[config.mk]
export PLATFORM = asap7
export DESIGN_NAME = qos_fuente
export DESIGN_NICKNAME = d
export VERILOG_FILES = /design/src/rtl/qos_fuente.sv
export SDC_FILE = /design/constraint.sdc
export NUM_CORES = 1
export LEC_CHECK = 0
export BUFFER_PORTS_ARGS = -buffer_cell BUFx2_ASAP7_75t_R
export CAP_MARGIN = 25
export CORE_MARGIN = 1.2
export CORE_UTILIZATION = 40
export CORNER = TC
export DETAILED_ROUTE_END_ITERATION = 8
export PLACE_DENSITY = 0.72
export SYNTH_ARGS = -nofsm -noshare
export SYNTH_HDL_FRONTEND = slang
export SYNTH_SLANG_ARGS = --single-unit
[constraint.sdc]
# times in ps, capacitances in fF
create_clock -name clk -period 340 [get_ports clk]
set_clock_uncertainty 15 [all_clocks]
set_input_delay 17 -clock clk [delete_from_list [all_inputs] [get_ports clk]]
set_output_delay 17 -clock clk [all_outputs]
set_load 0.5 [all_outputs]
[src/rtl/qos_fuente.sv]
// Transmit-side traffic source for the qos flow-control interface.
// Sends a programmed number of words per virtual channel, round-robin, honouring pausa/continuar.
module qos_fuente #(
    parameter int QUEUE_QUANTITY = 4,
    parameter int BUF_WIDTH      = 3,
    parameter int MAX_WORDS      = 15,
    localparam int CNT_W         = $clog2(MAX_WORDS + 1),
    localparam int VC_W          = $clog2(QUEUE_QUANTITY),
    localparam int TOT_W         = CNT_W + VC_W
) (
    input  logic                        clk,
    input  logic                        rst,
    input  logic                        enb,
    input  logic                        iniciar,
    input  logic [QUEUE_QUANTITY*CNT_W-1:0] cantidades,
    input  logic [QUEUE_QUANTITY-1:0]   pausa,
    input  logic [QUEUE_QUANTITY-1:0]   continuar,
    input  logic [QUEUE_QUANTITY-1:0]   error_full,
    output logic [VC_W-1:0]             vc_id,
    output logic [BUF_WIDTH:0]          data_word,
    output logic                        valido,
    output logic                        terminado,
    output logic                        error_tx,
    output logic [VC_W-1:0]             error_vc,
    output logic [TOT_W-1:0]            total_enviados
);

    typedef enum logic [2:0] {REPOSO, ENVIANDO, ESPERA, FIN, ERROR} estado_t;

    estado_t state, state_next;

    logic [CNT_W-1:0]          restante [QUEUE_QUANTITY];
    logic [BUF_WIDTH:0]        seq      [QUEUE_QUANTITY];
    logic [QUEUE_QUANTITY-1:0] bloqueado, bloqueado_next;
    logic [QUEUE_QUANTITY-1:0] elegible, pendiente;
    logic [VC_W-1:0]           puntero;
    logic                      iniciar_q;
    logic                      arranque;
    logic                      valido_q;
    logic                      cant_cero;
    logic                      found;
    logic [VC_W-1:0]           sel, sel_next, idx, err_idx;
    logic                      do_load, do_send, to_fin, to_err;

    assign arranque = iniciar & ~iniciar_q;
    assign valido   = valido_q & enb;
    assign sel_next = (sel == VC_W'(QUEUE_QUANTITY - 1)) ? '0 : sel + 1'b1;

    always_comb begin
        cant_cero = 1'b1;
        for (int i = 0; i < QUEUE_QUANTITY; i++) begin
            pendiente[i] = (restante[i] != '0);
            elegible[i]  = pendiente[i] & ~bloqueado[i] & ~pausa[i];
            if (cantidades[i*CNT_W +: CNT_W] != '0)
                cant_cero = 1'b0;
        end
    end

    // Round-robin pick starting at puntero; lowest set error bit for error_vc.
    always_comb begin
        found   = 1'b0;
        sel     = '0;
        idx     = '0;
        err_idx = '0;
        for (int k = 0; k < QUEUE_QUANTITY; k++) begin
            idx = VC_W'((int'(puntero) + k) % QUEUE_QUANTITY);
            if (!found && elegible[idx]) begin
                found = 1'b1;
                sel   = idx;
            end
        end
        for (int i = QUEUE_QUANTITY - 1; i >= 0; i--) begin
            if (error_full[i])
                err_idx = VC_W'(i);
        end
    end

    // A start clears the block mask, but a pausa in the same cycle still takes effect.
    always_comb begin
        bloqueado_next = do_load ? '0 : bloqueado;
        bloqueado_next = (bloqueado_next & ~(continuar & ~pausa)) | pausa;
    end

    always_comb begin
        state_next = state;
        do_load    = 1'b0;
        do_send    = 1'b0;
        to_fin     = 1'b0;
        to_err     = 1'b0;
        case (state)
            REPOSO, FIN: begin
                if (arranque) begin
                    do_load    = 1'b1;
                    state_next = cant_cero ? FIN : ENVIANDO;
                end
            end
            ENVIANDO: begin
                if (|error_full) begin
                    to_err     = 1'b1;
                    state_next = ERROR;
                end else if (!(|pendiente)) begin
                    to_fin     = 1'b1;
                    state_next = FIN;
                end else if (found) begin
                    do_send = 1'b1;
                end else begin
                    state_next = ESPERA;
                end
            end
            ESPERA: begin
                if (|error_full) begin
                    to_err     = 1'b1;
                    state_next = ERROR;
                end else if (|elegible) begin
                    state_next = ENVIANDO;
                end
            end
            ERROR: state_next = ERROR;
            default: state_next = REPOSO;
        endcase
    end

    always_ff @(posedge clk) begin
        if (rst) begin
            state          <= REPOSO;
            bloqueado      <= '0;
            puntero        <= '0;
            iniciar_q      <= 1'b0;
            valido_q       <= 1'b0;
            vc_id          <= '0;
            data_word      <= '0;
            terminado      <= 1'b0;
            error_tx       <= 1'b0;
            error_vc       <= '0;
            total_enviados <= '0;
            for (int i = 0; i < QUEUE_QUANTITY; i++) begin
                restante[i] <= '0;
                seq[i]      <= '0;
            end
        end else if (enb) begin
            state     <= state_next;
            iniciar_q <= iniciar;
            valido_q  <= do_send;
            if (state != ERROR)
                bloqueado <= bloqueado_next;
            if (do_load) begin
                puntero        <= '0;
                total_enviados <= '0;
                terminado      <= cant_cero;
                for (int i = 0; i < QUEUE_QUANTITY; i++) begin
                    restante[i] <= cantidades[i*CNT_W +: CNT_W];
                    seq[i]      <= '0;
                end
            end
            if (do_send) begin
                vc_id          <= sel;
                data_word      <= seq[sel];
                seq[sel]       <= seq[sel] + 1'b1;
                restante[sel]  <= restante[sel] - 1'b1;
                total_enviados <= total_enviados + 1'b1;
                puntero        <= sel_next;
            end
            if (to_fin)
                terminado <= 1'b1;
            if (to_err) begin
                error_tx <= 1'b1;
                error_vc <= err_idx;
            end
        end
    end

endmodule

==> reports/results.ini, run 1 <==
[cts]
cts-root-buf=BUFx4
clkTransAtPathRegs_ps=20
insertion_delay_ps=62
cts_tree=done
clockBufferDepth=2
numCtsBuffers=9
numClockSinks=59
cts_max_level=3

[timing]
finalWorstSetupSlack_ps=-41.2
setup_tns_ps=-1114
fmax_mhz=2620
tightest_slew_ps=101
finalSetupViolations=37
hold_viol_final=0
min_period_over_period_pct=112
drv_slew=0
fin_hold_ws_ps=1.87
rsz0062_at_grt=true
min_period_ps=381
slew_headroom_pct=68.5

[detailed_routing]
via_count=4611
first_pass_iters=3
viasPerCell=6.79
wl_um=1290
wl_m4_um=126
wl_m3_um=631
wl_per_cell_um=1.90
wl_m2_um=490
drc=0
ant_nets=0
drt_iter0_markers=144
highest_layer=M5

[cells_and_area]
antennaDiodeCount=0
layout.nets=625
fillers=594
final_area_sq_um=69.6
final_core_util_pct=55.7
drive_above_1_share_pct=45.2
fin_cells=679
areaGrowthSynthToFinish_pct=35.3

[setup_path]
slowest_stage=DFFHQNx1
critical_path_arrival_ps=416
critPathBufInv=1
end_kind=flop
start_kind=flop
crit_chain=NAND2x1, OR4x1, OA211x2, BUFx6f, AND3x1, AO21x1, OAI21x1, XNOR2x1, AO21x2
worstPathRequired_ps=374
crit_family=compound AO/OA/AOI/OAI gates
path_max_fanout=20
path_class=reg2reg
cp_slowest_stage_delay_ps=74

[floorplanning]
die_h_um=13.7
ios=49
initial_core_util_pct=41.2
rows=41
die_x_um=13.7
die-area_sq_um=189
core_sq_um=125

[synthesis]
synth_cell_types=37
ys_ff_latch=59
synth_nets=452
synthArstFlopShare_pct=0
avgSynthCellArea_sq_um=0.122
ys_seq_area_share_pct=33.5
synth_area_sq_um=51.4
ys.warnings.count=1
synth-main-ff-cell=DFFHQNx1
syn_inst=420

[pwr]
irDropWorstVdd_uv=5480
p_leak_nw=72.8
power.total_mw=0.648
p_per_area_nw_per_um2=9310

[global_routing]
grt_pass1_wl_um=2070
track_usage_pct=8.35
grt_pass1_vias=4404
grt_remaining_overflow=0
grt_max_degree=27

[outcome]
violations=setup timing
outcome=finished, violations left

[hold_path]
hp-class=in2reg

[place]
pre_cts_ws_ps=-54.2
numPortBuffers=48
hpwl_um=924
dpl-instance-area_sq_um=61.0
place_inst=586
gp_congestion=0.609

[job]
maxCapViolCount=0

## worst reg2reg max path, stage by stage (launching register included)
cell,delay [ps]
DFFHQNx1,74
NAND2x1,20
OR4x1,38
OA211x2,43
BUFx6f,29
AND3x1,26
AO21x1,26
OAI21x1,34
XNOR2x1,38
AO21x2,26
## registers in the layout, indices dropped and copies added, names as in the netlist
| signal | count |
|---|---|
| bloqueado | 4 |
| data_word | 4 |
| error_tx | 1 |
| error_vc | 2 |
| iniciar_q | 1 |
| puntero | 2 |
| restante | 16 |
| seq | 16 |
| state | 3 |
| terminado | 1 |
| total_enviados | 6 |
| valido_q | 1 |
| vc_id | 2 |
## worst paths after layout
path                                   start      endpoint  slack, ps  depth (start not counted)
worst max-delay path              puntero[1]     seq[3][2]        -41                          9
worst max register to register    puntero[1]     seq[3][2]        -41                          9
worst min register to register  data_word[3]  data_word[3]         44                          1
worst min-delay path            continuar[0]  bloqueado[0]          2                          6
## Yosys cell counts, types with 3 or more instances
cell type,number,area share [%]
DFFHQNx1,59,33
XNOR2x2,4,1.2
OR4x1,12,2.4
AND4x1,12,2.4
OR3x1,31,5.3
XNOR2x1,4,1.4
AOI22x1,4,1.1
NOR2x1,10,1.7
AOI211x1,3,1.0
AO211x2,4,1.8
BUFx6f,3,0.85
OA21x2,12,2.4
AOI21x1,12,2.7
AO221x1,5,1.4
BUFx3,3,0.51
NOR3x1,4,1.2
BUFx2,14,2.0
AO32x1,11,2.5
AND3x1,47,8.0
AO21x2,5,0.99
NAND2x2,4,1.1
INVx1,59,5.0
AO21x1,27,4.6
OAI21x1,13,2.9
NAND2x1,21,3.6
OA211x2,11,2.5
AND2x2,14,2.4
## report_power, final
group / switching (mW) / internal [mW]
registers: 0.00490 / 0.220
logic: 0.140 / 0.132
clock network: 0.0733 / 0.0772
## placed cells by master, fill, tap and decap left out, types with 10 or more instances in the layout
master      n
BUFx6f     14
OR4x1      12
AND3x1     44
NAND2x1    16
BUFx3      57
AO21x1     27
AND2x2     10
OAI21x1    13
OA21x2     12
BUFx2     113
NOR2x1     10
INVx1      59
AO32x1     11
DFFHQNx1   59
OR3x1      31
OA211x2    11
AOI21x1    12
AND4x1     11
## per-layer routing
layer  global-route usage [%]  vias to the layer above
M1                          -                     1831
M2                       18.3                     2430
M3                       16.9                      307
M4                       2.86                       43
M5                       2.52                        0
M6                          0                        0
M7                          0                        -
## logic make-up after synthesis
| family | Yosys count | synth area share (%) |
|---|---|---|
| AOI/OAI and AO/OA | 110 | 24.9 |
| xor gates and xnor gates | 8 | 2.61 |
| buffers and inverters | 81 | 9.10 |
| DFF | 59 | 33.5 |
| and+or+nand+nor | 162 | 29.9 |
## layout make-up
class	instances	area, sq um	share of cell area, %
multi-input combinational	280	30.3	43.6
tap	82	2.39	3.44
timing repair buffer	184	15.5	22.3
inverter	59	2.58	3.71
clock buffer	14	1.50	2.16
clock inverter	1	0.0729	0.105
sequential	59	17.2	24.7
## what timing repair did
item / CTS / global route
setup buffers: 12 / 3
hold buffers: 61 / 2
pin swaps: 22 / 19
gates resized for setup: 22 / 3
hold endpoints to repair: 33 / 2
setup endpoints to repair: 37 / 39
Power figures use the tool's default switching activity.
==> run 2: changes to the inputs <==
MAX_ROUTING_LAYER = M5   (was unset)
==> run 2 against run 1 <==
Net effect: the run still ends with setup timing unresolved; utilization is 0.18 points higher; flip-flop and latch count is the same; global-route usage increased by 2.6 points; sequential share of layout area is 0.077 points lower; critical endpoint is now restante[1][2].
==> reports/results.ini, run 2 (synthesis results as in run 1) <==
[detailed_routing]
wl_um=1310
wl_per_cell_um=1.95
wl_m2_um=487
wl_m3_um=655
viasPerCell=6.88
wl_m4_um=138
via_count=4635
first_pass_iters=4
drc=0
ant_nets=0
drt_iter0_markers=138

[place]
hpwl_um=940
gp_congestion=0.686
numPortBuffers=48
place_inst=586

[hold_path]
hold_depth=6
hp-class=in2reg

[timing]
tightest_slew_ps=103
slew_headroom_pct=67.8
finalSetupViolations=37
finalWorstSetupSlack_ps=-40.5
rsz0062_at_grt=true
fmax_mhz=2630
hold_viol_final=0
drv_slew=0
min_period_ps=380
min_period_over_period_pct=112

[cells_and_area]
multi_input_area_sq_um=30.6
drive_above_1_share_pct=44.9
fin_cells=674
final_cell_mix=BUFx2, INVx1, DFFHQNx1
reg_top3=restante (16), seq (16), total_enviados (6)
layout.nets=619
areaGrowthSynthToFinish_pct=35.7
ff_latch_area_sq_um=17.2
antennaDiodeCount=0
final_core_util_pct=55.9
final_common_cell=BUFx2
fillers=601

[cts]
cts_max_level=3
numCtsBuffers=9
insertion_delay_ps=63
clockBufferDepth=2
clkTransAtPathRegs_ps=20
cts_tree=done
cts-root-buf=BUFx4
numClockSinks=59

[global_routing]
grt_pass1_vias=4391
grt_remaining_overflow=0
grt_max_degree=27
grt_pass1_wl_um=2090
track_usage_pct=11.0

[setup_path]
r2r_cells=9
path_class=reg2reg
end_kind=flop
worstPathRequired_ps=376
start_kind=flop
critical_path_arrival_ps=417
path_max_fanout=10

[outcome]
violations=setup timing
outcome=finished, violations left

[pwr]
p_per_area_nw_per_um2=9560
p_leak_nw=73.1
irDropWorstVdd_uv=7120

[job]
maxCapViolCount=0

[floorplanning]
ios=49
die_h_um=13.7
die-area_sq_um=189
rows=41
die_x_um=13.7
core_sq_um=125
initial_core_util_pct=41.2

-- run 2: cell types whose count changed in the layout (fill, tap and decap cells not counted), moves of 2 or more --
cell | before | now
BUFx3 | 57 | 50
BUFx6f | 14 | 19
BUFx2 | 113 | 109
AND3x4 | 2 | 4
BUFx10 | 1 | 3
-- run 2: path summary, 6_finish.rpt --
check / start / endpoint / slack (ps)
worst max-delay path: restante[2][3] / restante[1][2] / -40
worst min-delay path: continuar[3] / bloqueado[3] / 0.7
worst max register to register: restante[2][3] / restante[1][2] / -40
worst min register to register: data_word[3] / data_word[3] / 45
-- run 2: area by class of cell --
cell class              count  share of cell area, %
multi-input cells         280                   43.9
flip-flops and latches     59                   24.7
repair buffers            178                   21.6
inverters                  59                   3.70
well taps                  82                   3.43
clock buffers              14                   2.53
clock inverters             2                  0.209
-- run 2: what timing repair did --
item | 4_1_cts | 5_1_grt
endpoints found under the hold margin | 33 | 0
pin swaps | 11 | 18
hold buffers | 61 | 0
cloned | 2 | 0
gates resized for setup | 20 | 17
endpoints found under the setup margin | 37 | 38
setup buffers | 5 | 5
-- run 2: power by group --
part           total [mW]  leakage (nW)  switching [mW]  internal (mW)
Combinational       0.266          57.7           0.138          0.129
Clock               0.176          2.42          0.0791         0.0970
Sequential          0.224          13.0         0.00505          0.219
Total               0.667          73.1           0.222          0.445
-- run 2: metrics by stage --
step           instance area, sq um  hold WS (ps)  power, mW  TNS, ps  setup slack (ps)
2_1_floorplan                  51.9          7.12      0.411     -616             -34.1
3_3_place_gp                   60.9          31.1      0.459    -1349             -45.9
3_5_place_dp                   60.9          31.5      0.461    -1536             -52.5
4_1_cts                        68.6         0.254      0.655     -878             -35.1
5_1_grt                        69.8          1.18      0.684    -1204             -44.5
6_report                       69.8         0.670      0.667     -988             -40.5
-- run 2: metal layers --
layer	vias up	share of wire (%)	track usage [%]
M1	1821	-	-
M2	2417	37	18.8
M3	362	50	17.8
M4	35	11	2.26
M5	0	2.4	1.94
M6	0	0	-
M7	-	0	-
-- run 2: critical path, cell delays in order (launching register included) --
cell and delay [ps]:
DFFHQNx1 57, AND4x2 30, OR5x1 47, OA211x2 50, BUFx6f 28, AOI21x1 14, OR3x1 21, AND4x1 39
XNOR2x1 33, OA211x2 33
==> run 3: changes to the inputs <==
CORE_UTILIZATION = 47   (was 40)
PLACE_DENSITY = 0.81   (was 0.72)
==> run 3 against run 2 <==
Net effect: the flow still finishes with violations (setup timing); largest cell class unchanged; utilization grew 9.4 points; non-clock buffer count grew 5; die area shrank 12%; clock-buffer cell count is the same; sequential share of layout area grew 0.12 points.
==> reports/results.ini, run 3 (synthesis results as in run 1) <==
[cells_and_area]
final_common_cell=BUFx2
final_cell_mix=BUFx2, INVx1, DFFHQNx1
areaGrowthSynthToFinish_pct=35.1
fillers=472
drive_above_1_share_pct=45.6
ff_latch_area_sq_um=17.2
layout.nets=625
reg_top3=restante (16), seq (16), total_enviados (6)
antennaDiodeCount=0
multi_input_area_sq_um=30.8

[outcome]
violations=setup timing
outcome=finished, violations left

[global_routing]
grt_pass1_vias=4446
grt_max_degree=27
grt_remaining_overflow=0
grt_pass1_wl_um=2070
track_usage_pct=12.4

[cts]
clockBufferDepth=2
clkTransAtPathRegs_ps=29
cts_tree=done
numClockSinks=59
numCtsBuffers=9
cts_max_level=3
insertion_delay_ps=63
cts-root-buf=BUFx2

[timing]
min_period_over_period_pct=114
drv_slew=0
min_period_ps=387
fmax_mhz=2580
hold_viol_final=0
rsz0062_at_grt=true
finalWorstSetupSlack_ps=-47.4
tightest_slew_ps=103
slew_headroom_pct=67.9
setup_tns_ps=-1342
finalSetupViolations=39

[pwr]
swShare_pct=35.0
netSwitchingPower_mw=0.218
p_leak_nw=72.6
combPwrFrac_pct=43.6
irDropWorstVdd_uv=4280
power.total_mw=0.624
seqPwrFrac_pct=35.9
p_per_area_nw_per_um2=8980
clkPwrFrac_pct=20.6
p_int_mw=0.406

[hold_path]
hp-class=in2reg

[detailed_routing]
wl_m2_um=460
drc=0
wl_um=1320
wl_per_cell_um=1.96
ant_nets=0
first_pass_iters=4
wl_m3_um=680
viasPerCell=7.07
via_count=4760
wl_m4_um=144
drt_iter0_markers=90

[place]
numPortBuffers=48
pre_cts_ws_ps=-48.3
gp_congestion=0.652
hpwl_um=879

[floorplanning]
die_x_um=12.9
die-area_sq_um=165
die_h_um=12.9
core_sq_um=106
initial_core_util_pct=48.3
rows=38
ios=49

[setup_path]
critical_path_arrival_ps=422
worstPathRequired_ps=375
end_kind=flop
path_class=reg2reg
start_kind=flop
path_max_fanout=7

[job]
maxCapViolCount=0

[run 3: cell type report]
class	instances	share of cell area [%]
multi-input cells	281	44.4
flip-flops and latches	59	24.8
repair buffers	183	22.0
inverters	59	3.72
well taps	76	3.19
clock buffers	14	1.78
clock inverters	1	0.105
[run 3: layer usage]
| metal | global-route usage (%) | share of wire [%] | up-vias |
|---|---|---|---|
| M1 | - | - | 1832 |
| M3 | 20.9 | 52 | 386 |
| M4 | 2.50 | 11 | 37 |
| M6 | - | 0 | 0 |
| M5 | 2.13 | 2.4 | 0 |
| M2 | 20.4 | 35 | 2505 |
| M7 | - | 0 | - |
[run 3: repair_timing]
item                                   CTS  global route
setup endpoints to repair               40            40
resized for setup                       22            10
hold buffers                            63             0
setup buffers                            6             7
gates cloned                             5             0
endpoints found under the hold margin   34             0
pin swaps                               31            28
[run 3: worst paths after layout]
check                                  start        endpoint  slack [ps]  depth (start not counted)
worst max-delay path              puntero[0]  restante[1][2]         -47                          9
worst min-delay path                     enb        valido_q           5                          4
worst max register to register    puntero[0]  restante[1][2]         -47                          9
worst min register to register  data_word[3]    data_word[3]          44                          1
[run 3: critical path, stage by stage (launching register included)]
cell      delay, ps
DFFHQNx1         74
INVx1            13
OR5x1            46
OA211x2          56
BUFx6f           30
AOI21x1          13
OR3x1            22
AND4x2           41
XNOR2x1          30
OA211x2          32
[run 3: stage by stage]
stage | hold slack, ps | std cells | cell area, sq um | utilization [%]
after floorplan | 7.12 | 420 | 51.9 | -
after global placement | 31.2 | 578 | 60.6 | 56.9
after detailed placement | 31.9 | 578 | 60.6 | 56.9
after CTS | 2.92 | 667 | 68.4 | 64.3
after global routing | 3.35 | 673 | 69.5 | 65.3
final | 5.25 | 673 | 69.5 | 65.3
[run 3: power groups by stage]
stage / Clock (mW) / Combinational, mW / Sequential (mW)
4_1_cts: 0.129 / 0.256 / 0.224
5_1_grt: 0.135 / 0.280 / 0.224
3_5_place_dp: 0 / 0.229 / 0.233
3_3_place_gp: 0 / 0.226 / 0.233
2_1_floorplan: 0 / 0.176 / 0.234
6_report: 0.128 / 0.272 / 0.224
